===== config.mk =====
export PLATFORM = asap7
export DESIGN_NAME = axi_wr_guard_arbiter
export DESIGN_NICKNAME = d
export VERILOG_FILES = /design/src/rtl/axi_wr_guard_arbiter.sv
export SDC_FILE = /design/constraint.sdc
export NUM_CORES = 1
export LEC_CHECK = 0
export BUFFER_PORTS_ARGS = -buffer_cell BUFx2_ASAP7_75t_R
export CAP_MARGIN = 20
export CORE_MARGIN = 2
export CORE_UTILIZATION = 43
export CORNER = TC
export DETAILED_ROUTE_END_ITERATION = 16
export GPL_TIMING_DRIVEN = 0
export PLACE_DENSITY = 0.75
export SYNTH_ARGS = -nofsm -noshare
export SYNTH_HDL_FRONTEND = slang
export SYNTH_HIERARCHICAL = 1
export SYNTH_MINIMUM_KEEP_SIZE = 0
export SYNTH_SLANG_ARGS = --single-unit

===== constraint.sdc =====
# times in ps, capacitances in fF
create_clock -name clk_100MHz -period 400 [get_ports clk_100MHz]
set_clock_uncertainty 15 [all_clocks]
set_input_delay 20 -clock clk_100MHz [delete_from_list [all_inputs] [get_ports clk_100MHz]]
set_output_delay 20 -clock clk_100MHz [all_outputs]
set_load 5 [all_outputs]

===== src/rtl/axi_wr_guard_arbiter.sv =====
// Two-master AXI4 write arbiter with WLAST regeneration, oversize rejection, stall padding and violation tracking.
// Define AXI_GUARD_QUARANTINE_EN to quarantine masters that hit ERR_LIMIT violations.

module axi_wr_guard_tracker #(
  parameter int ERR_LIMIT    = 4,
  parameter int BLOCK_CYCLES = 4096
) (
  input  logic       gclk,
  input  logic       grst_n,
  input  logic       viol_i,
  output logic [3:0] cnt_o,
  output logic       blocked_o
);
  logic [3:0] cnt_q, cnt_d;

  always_comb begin
    cnt_d = cnt_q;
    if (viol_i && cnt_q != 4'd15) cnt_d = cnt_q + 4'd1;
  end

  assign cnt_o = cnt_q;

`ifdef AXI_GUARD_QUARANTINE_EN
  logic [15:0] blk_q;
  logic        blocked_q;

  always_ff @(posedge gclk or negedge grst_n) begin
    if (!grst_n) begin
      cnt_q     <= '0;
      blk_q     <= '0;
      blocked_q <= 1'b0;
    end else if (viol_i && cnt_d == ERR_LIMIT[3:0]) begin
      cnt_q     <= '0;
      blk_q     <= BLOCK_CYCLES[15:0];
      blocked_q <= 1'b1;
    end else begin
      cnt_q <= cnt_d;
      if (blocked_q) begin
        blk_q <= blk_q - 16'd1;
        if (blk_q == 16'd1) blocked_q <= 1'b0;
      end
    end
  end

  assign blocked_o = blocked_q;
`else
  logic unused_cfg;

  always_ff @(posedge gclk or negedge grst_n) begin
    if (!grst_n) cnt_q <= '0;
    else         cnt_q <= cnt_d;
  end

  assign unused_cfg = ^{ERR_LIMIT, BLOCK_CYCLES};
  assign blocked_o  = 1'b0;
`endif
endmodule

module axi_wr_guard_arbiter #(
  parameter int ADDR_W       = 32,
  parameter int DATA_W       = 32,
  parameter int ID_W         = 4,
  parameter int MAX_LEN      = 15,
  parameter int STALL_LIMIT  = 64,
  parameter int ERR_LIMIT    = 4,
  parameter int BLOCK_CYCLES = 4096
) (
  input  logic                clk_100MHz,
  input  logic                reset_rtl_0,
  input  logic                s0_awvalid,
  output logic                s0_awready,
  input  logic [ADDR_W-1:0]   s0_awaddr,
  input  logic [ID_W-1:0]     s0_awid,
  input  logic [7:0]          s0_awlen,
  input  logic [2:0]          s0_awsize,
  input  logic [1:0]          s0_awburst,
  input  logic                s0_wvalid,
  output logic                s0_wready,
  input  logic [DATA_W-1:0]   s0_wdata,
  input  logic [DATA_W/8-1:0] s0_wstrb,
  input  logic                s0_wlast,
  output logic                s0_bvalid,
  input  logic                s0_bready,
  output logic [1:0]          s0_bresp,
  output logic [ID_W-1:0]     s0_bid,
  input  logic                s1_awvalid,
  output logic                s1_awready,
  input  logic [ADDR_W-1:0]   s1_awaddr,
  input  logic [ID_W-1:0]     s1_awid,
  input  logic [7:0]          s1_awlen,
  input  logic [2:0]          s1_awsize,
  input  logic [1:0]          s1_awburst,
  input  logic                s1_wvalid,
  output logic                s1_wready,
  input  logic [DATA_W-1:0]   s1_wdata,
  input  logic [DATA_W/8-1:0] s1_wstrb,
  input  logic                s1_wlast,
  output logic                s1_bvalid,
  input  logic                s1_bready,
  output logic [1:0]          s1_bresp,
  output logic [ID_W-1:0]     s1_bid,
  output logic                m_awvalid,
  input  logic                m_awready,
  output logic [ADDR_W-1:0]   m_awaddr,
  output logic [ID_W-1:0]     m_awid,
  output logic [7:0]          m_awlen,
  output logic [2:0]          m_awsize,
  output logic [1:0]          m_awburst,
  output logic                m_wvalid,
  input  logic                m_wready,
  output logic [DATA_W-1:0]   m_wdata,
  output logic [DATA_W/8-1:0] m_wstrb,
  output logic                m_wlast,
  input  logic                m_bvalid,
  output logic                m_bready,
  input  logic [1:0]          m_bresp,
  input  logic [ID_W-1:0]     m_bid,
  output logic [3:0]          viol_cnt0,
  output logic [3:0]          viol_cnt1,
  output logic [1:0]          blocked,
  output logic                viol_irq
);
  typedef enum logic [2:0] {IDLE, ADDR, DATA, PAD, RESP, SINK, ERRB} state_e;

  typedef struct packed {
    logic [ADDR_W-1:0] addr;
    logic [ID_W-1:0]   id;
    logic [7:0]        len;
    logic [2:0]        size;
    logic [1:0]        burst;
  } aw_t;

  typedef struct packed {
    logic                valid;
    logic [DATA_W-1:0]   data;
    logic [DATA_W/8-1:0] strb;
    logic                last;
  } w_t;

  state_e          state_q, state_d;
  logic            owner_q, owner_d, rr_q, rr_d, err_q, err_d, sink_aw_q, sink_aw_d;
  logic [7:0]      len_q, len_d, beat_q, beat_d;
  logic [15:0]     stall_q, stall_d;
  logic [ID_W-1:0] id_q, id_d;
  logic            irq_q, viol, viol_m;
  logic [1:0]      elig, viol_vec;
  logic [1:0][3:0] cnt_vec;
  logic            own_awready, own_wready, own_bvalid, own_bready;
  logic [1:0]      own_bresp;
  aw_t  [1:0]      s_aw;
  w_t   [1:0]      s_w;
  aw_t             aw_own;
  w_t              w_own;
  logic            unused_bid;

  assign s_aw[0] = {s0_awaddr, s0_awid, s0_awlen, s0_awsize, s0_awburst};
  assign s_aw[1] = {s1_awaddr, s1_awid, s1_awlen, s1_awsize, s1_awburst};
  assign s_w[0]  = {s0_wvalid, s0_wdata, s0_wstrb, s0_wlast};
  assign s_w[1]  = {s1_wvalid, s1_wdata, s1_wstrb, s1_wlast};
  assign aw_own  = s_aw[owner_q];
  assign w_own   = s_w[owner_q];
  assign own_bready = owner_q ? s1_bready : s0_bready;
  assign elig    = {s1_awvalid & ~blocked[1], s0_awvalid & ~blocked[0]};

  assign {m_awaddr, m_awid, m_awlen, m_awsize, m_awburst} = aw_own;

  always_comb begin
    state_d     = state_q;
    owner_d     = owner_q;
    rr_d        = rr_q;
    err_d       = err_q;
    sink_aw_d   = sink_aw_q;
    len_d       = len_q;
    beat_d      = beat_q;
    stall_d     = stall_q;
    id_d        = id_q;
    viol        = 1'b0;
    m_awvalid   = 1'b0;
    m_wvalid    = 1'b0;
    m_wdata     = w_own.data;
    m_wstrb     = w_own.strb;
    m_wlast     = 1'b0;
    m_bready    = 1'b0;
    own_awready = 1'b0;
    own_wready  = 1'b0;
    own_bvalid  = 1'b0;
    own_bresp   = m_bresp;
    unique case (state_q)
      IDLE: begin
        if (|elig) begin
          owner_d   = (&elig) ? rr_q : elig[1];
          len_d     = s_aw[owner_d].len;
          id_d      = s_aw[owner_d].id;
          beat_d    = '0;
          stall_d   = '0;
          sink_aw_d = 1'b0;
          err_d     = 1'b0;
          if (int'(len_d) > MAX_LEN) begin
            viol    = 1'b1;
            err_d   = 1'b1;
            state_d = SINK;
          end else begin
            state_d = ADDR;
          end
        end
      end
      ADDR: begin
        m_awvalid   = 1'b1;
        own_awready = m_awready;
        if (m_awready) state_d = DATA;
      end
      DATA: begin
        m_wvalid   = w_own.valid;
        own_wready = m_wready;
        m_wlast    = (beat_q == len_q);
        if (w_own.valid) begin
          if (m_wready) begin
            stall_d = '0;
            beat_d  = beat_q + 8'd1;
            // downstream WLAST is always ours; a disagreeing master still completes the burst
            if (w_own.last != m_wlast && !err_q) begin
              viol  = 1'b1;
              err_d = 1'b1;
            end
            if (m_wlast) state_d = RESP;
          end
        end else if (stall_q == 16'(STALL_LIMIT - 1)) begin
          viol    = !err_q;
          err_d   = 1'b1;
          state_d = PAD;
        end else begin
          stall_d = stall_q + 16'd1;
        end
      end
      PAD: begin
        m_wvalid = 1'b1;
        m_wdata  = '0;
        m_wstrb  = '0;
        m_wlast  = (beat_q == len_q);
        if (m_wready) begin
          beat_d = beat_q + 8'd1;
          if (m_wlast) state_d = RESP;
        end
      end
      RESP: begin
        m_bready   = own_bready;
        own_bvalid = m_bvalid;
        own_bresp  = err_q ? 2'b10 : m_bresp;
        if (m_bvalid && own_bready) begin
          state_d = IDLE;
          rr_d    = ~owner_q;
        end
      end
      SINK: begin
        if (!sink_aw_q) begin
          own_awready = 1'b1;
          sink_aw_d   = 1'b1;
        end else begin
          own_wready = 1'b1;
          if (w_own.valid) begin
            stall_d = '0;
            beat_d  = beat_q + 8'd1;
            if (beat_q == len_q) state_d = ERRB;
          end else if (stall_q == 16'(STALL_LIMIT - 1)) begin
            state_d = ERRB;
          end else begin
            stall_d = stall_q + 16'd1;
          end
        end
      end
      ERRB: begin
        own_bvalid = 1'b1;
        own_bresp  = 2'b10;
        if (own_bready) begin
          state_d = IDLE;
          rr_d    = ~owner_q;
        end
      end
      default: state_d = IDLE;
    endcase
  end

  always_ff @(posedge clk_100MHz or negedge reset_rtl_0) begin
    if (!reset_rtl_0) begin
      state_q   <= IDLE;
      owner_q   <= 1'b0;
      rr_q      <= 1'b0;
      err_q     <= 1'b0;
      sink_aw_q <= 1'b0;
      len_q     <= '0;
      beat_q    <= '0;
      stall_q   <= '0;
      id_q      <= '0;
      irq_q     <= 1'b0;
    end else begin
      state_q   <= state_d;
      owner_q   <= owner_d;
      rr_q      <= rr_d;
      err_q     <= err_d;
      sink_aw_q <= sink_aw_d;
      len_q     <= len_d;
      beat_q    <= beat_d;
      stall_q   <= stall_d;
      id_q      <= id_d;
      irq_q     <= viol;
    end
  end

  // in IDLE the offender is the master being granted this cycle
  assign viol_m   = (state_q == IDLE) ? owner_d : owner_q;
  assign viol_vec = viol ? (viol_m ? 2'b10 : 2'b01) : 2'b00;

  axi_wr_guard_tracker #(.ERR_LIMIT(ERR_LIMIT), .BLOCK_CYCLES(BLOCK_CYCLES)) u_trk [1:0] (
    .gclk      (clk_100MHz),
    .grst_n    (reset_rtl_0),
    .viol_i    (viol_vec),
    .cnt_o     (cnt_vec),
    .blocked_o (blocked)
  );

  assign viol_cnt0  = cnt_vec[0];
  assign viol_cnt1  = cnt_vec[1];
  assign viol_irq   = irq_q;

  assign s0_awready = own_awready & ~owner_q;
  assign s1_awready = own_awready &  owner_q;
  assign s0_wready  = own_wready  & ~owner_q;
  assign s1_wready  = own_wready  &  owner_q;
  assign s0_bvalid  = own_bvalid  & ~owner_q;
  assign s1_bvalid  = own_bvalid  &  owner_q;
  assign s0_bresp   = own_bresp;
  assign s1_bresp   = own_bresp;
  assign s0_bid     = id_q;
  assign s1_bid     = id_q;
  assign unused_bid = ^m_bid;
endmodule


==> reports/qor.tcl <==
set qor(powerDensity_mw_per_mm2) 14600
set qor(drt-initial-drc-count) 155
set qor(total_leakage_power_nw) 85.9
set qor(seq_area_frac_synth_pct) 27.1
set qor(area_growth_pct) 42.2
set qor(synth_area_leaders) {DFFASRHQNx1 27%, AND2x2 18%, AO21x1 15%}
set qor(floorplan.rows) 47
set qor(starting_density_pct) 44.4
set qor(clockBufferDepth) 2
set qor(number_of_stages_on_the_worst_setup_path) 10
set qor(syn_inst) 625
set qor(clock_input_transition_at_the_sequential_cells_of_the_worst_setup_and_hold_paths_ps) 29
set qor(busiest_layer) {M3}
set qor(timing.critical_path.slowest_cell_delay_ps) 79
set qor(die_h_um) 17.0
set qor(min-delay-path-class) {input port to flip-flop}
set qor(timing.critical_path.to) {u_trk[0]/cnt_o[3]}
set qor(grt_max_degree) 53
set qor(crit_path_cell_trace) {XNOR2x2 -> AND4x2 -> AND5x1 -> OA21x2 -> AO221x1 -> BUFx2 -> AND2x2 -> INVx2 -> OR3x1 -> OAI21x1}
set qor(die_width_um) 17.0
set qor(synthArstFlopShare_pct) 100
set qor(num_io_pins) 307
set qor(fillerInstances) 984
set qor(cp_data_required_time_ps) 425
set qor(critPathKind) {flip-flop to flip-flop}
set qor(track_usage_pct) 11.0
set qor(cts.sink_count) 52
set qor(yosys.cell_count.top_type) {AND2x2}
set qor(io_buffers) 300
set qor(synth_top_cell_by_area) {DFFASRHQNx1}
set qor(multi_input_comb_area_um2) 47.5
set qor(gr-usage-m2_pct) 17.5
set qor(rr_worst_depth) 10
set qor(viasPerCell) 6.56
set qor(first_pass_iters) 4
set qor(fp.dieArea_um2) 289
set qor(groute.layer.m4.usage_pct) 10.6
set qor(placement.setup.worst_slack_ps) -9.66
set qor(m3_usage_pct) 19.0
set qor(r2r_slack_ps) 6
set qor(timing.critical_path.max_delay_family) {simple AND/OR/NAND/NOR gates}
set qor(period_needed_ps) 394
set qor(cap_viol_max_count) 0
set qor(finalSetupViolations) 0
set qor(critPathMaxFanout) 4
set qor(first_pass_grt_wire_length_um) 3880
set qor(synth_seq_cells) 52
set qor(number_of_h_tree_levels) 2
set qor(tritoncts.num_buffers) 5
set qor(final-max-slew-violation-count) 0
set qor(ff_latch_area_um2) 19.7
set qor(clockRootBuffer) {BUFx4}
set qor(critPathLaunch) {beat_q[7]}
set qor(worst_slew_margin_rel_pct) 29.3
set qor(post_drt_wl_per_cell_um) 2.43
set qor(hpwl_after_dpl_um) 2330
set qor(tritoncts) {done}
set qor(hold_violations) 0
set qor(critPathArrivalTime_ps) 419
set qor(via_count) 7305
set qor(wirelength_um) 2700
set qor(grt_remaining_overflow) 0
set qor(synthesis.area_um2) 72.7
set qor(route.detailed.drc) 0
set qor(synth_largest_type_area_fraction_pct) 27.1
set qor(dominantRegCellSynth) {DFFASRHQNx1}
set qor(clock.fmax_mhz) 2540
set qor(timing.rr.start) {beat_q[7]}
set qor(synthDistinctLibCells) 35
set qor(finalNetCount) 1207
set qor(worst-slew-pin-transition_ps) 226
set qor(crit_path_end_kind) {flip-flop}
set qor(outcome) {complete, no violations}
set qor(post_route_fraction_of_the_period_consumed_by_the_critical_path_pct) 98.4
set qor(cp_slowest_cell) {DFFASRHQNx1}
set qor(design.core.area_um2) 164
set qor(r2r_path_end) {u_trk[0]/cnt_o[3]}
set qor(syn-mean-instance-area_um2) 0.116
set qor(grt_pass1_vias) 6969
set qor(post_synth_most_frequent_cells) {151 x AND2x2, 125 x AO21x1, 52 x DFFASRHQNx1}
set qor(start_kind) {flip-flop}
set qor(worst_slack_ps) 6.20
set qor(final_antenna_net_count) 0
set qor(vdd_drop_max_mv) 3.02
set qor(clock_latency_ps) 60
set qor(antenna-diode-count) 0
set qor(synth.yosys.warnings) 34
set qor(gp_congestion) 0.653
set qor(crit_buf_inv) 2
set qor(final_layout_size_suffix_gt1_share_pct) 61.5
set qor(totalPowerFinal_mw) 1.51
==> registers in the layout, summed over array words and instances (netlist names) <==
register	flops
stall_q	16
beat_q	8
len_q	8
u_trk/cnt_o	8
s0_bid	4
state_q	3
err_q	1
owner_q	1
rr_q	1
sink_aw_q	1
viol_irq	1
==> timing repair <==
action / in CTS / in global routing
pin swaps: 1 / 3
setup endpoints to repair: 6 / 17
gates cloned: 0 / 0
hold buffers: 27 / 0
endpoints found under the hold margin: 68 / 0
setup buffers: 6 / 4
resized for setup: 4 / 8
==> power by group <==
part / switching (mW) / internal, mW
sequential: 0.0391 / 0.187
combinational: 0.655 / 0.539
clock: 0.0497 / 0.0368
==> worst min path at each step <==
stage,cells after the start,endpoint,start
6_report,4,s0_bid[0],s0_awid[0]
5_1_grt,4,len_q[5],s1_awlen[5]
4_1_cts,4,s0_bid[0],s0_awid[0]
3_3_place_gp,3,rr_q,s0_bready
3_5_place_dp,3,rr_q,s0_bready
2_1_floorplan,0,beat_q[0],reset_rtl_0
==> stage by stage <==
step | cells | instance area (um2) | util (%) | hold WS, ps | TNS [ps]
global route | 1113 | 103 | 63.2 | 0.0920 | -1.01
detailed placement | 1068 | 99.5 | 60.7 | 36.2 | -39.0
CTS | 1109 | 103 | 62.9 | 1.30 | 0
floorplan | 674 | 74.9 | - | -16.2 | 0
global placement | 1068 | 99.5 | 60.7 | 35.2 | -25.7
finish | 1113 | 103 | 63.2 | 1.38 | 0
==> metal layers <==
metal,routed length (um),part of all wire (%)
M2,757,28
M3,1090,40
M4,530,20
M5,295,11
M6,27,1.0
M7,0,0
==> area by class of cell <==
type / instances / share of cell area, %
inverter: 35 / 1.59
tap: 94 / 2.65
clock buffer: 7 / 0.761
sequential: 52 / 19.1
buffer: 49 / 3.76
multi-input combinational: 484 / 45.9
tie: 54 / 2.28
clock inverter: 1 / 0.0705
timing repair buffer: 337 / 23.9
==> logic make-up after synthesis <==
family                 after synthesis  share of synthesized area [%]
AO/OA/AOI/OAI                      216                           30.5
buffers and inverters               84                           7.42
flip-flops                          52                           27.1
other                                5                          0.301
AND/OR/NAND/NOR                    252                           31.2
XOR/XNOR                            16                           3.53
==> cell usage in the layout, fill, tap and decap left out, drive strengths merged, types with 9 or more instances in the layout <==
cell,instances
OAI21,9
AND2,151
NAND2,19
AO21,125
INV,36
DFFASRHQN,52
OR2,9
OR3,20
TIEHI,52
BUF,393
AOI21,15
AND3,15
NOR2,16
OA21,35
==> tightest hold or removal path, stage by stage <==
cell	delay, ps
BUFx2	15
BUFx2	18
AO21x1	20
OA21x2	22
No activity file was read; power rests on OpenSTA's default activity.
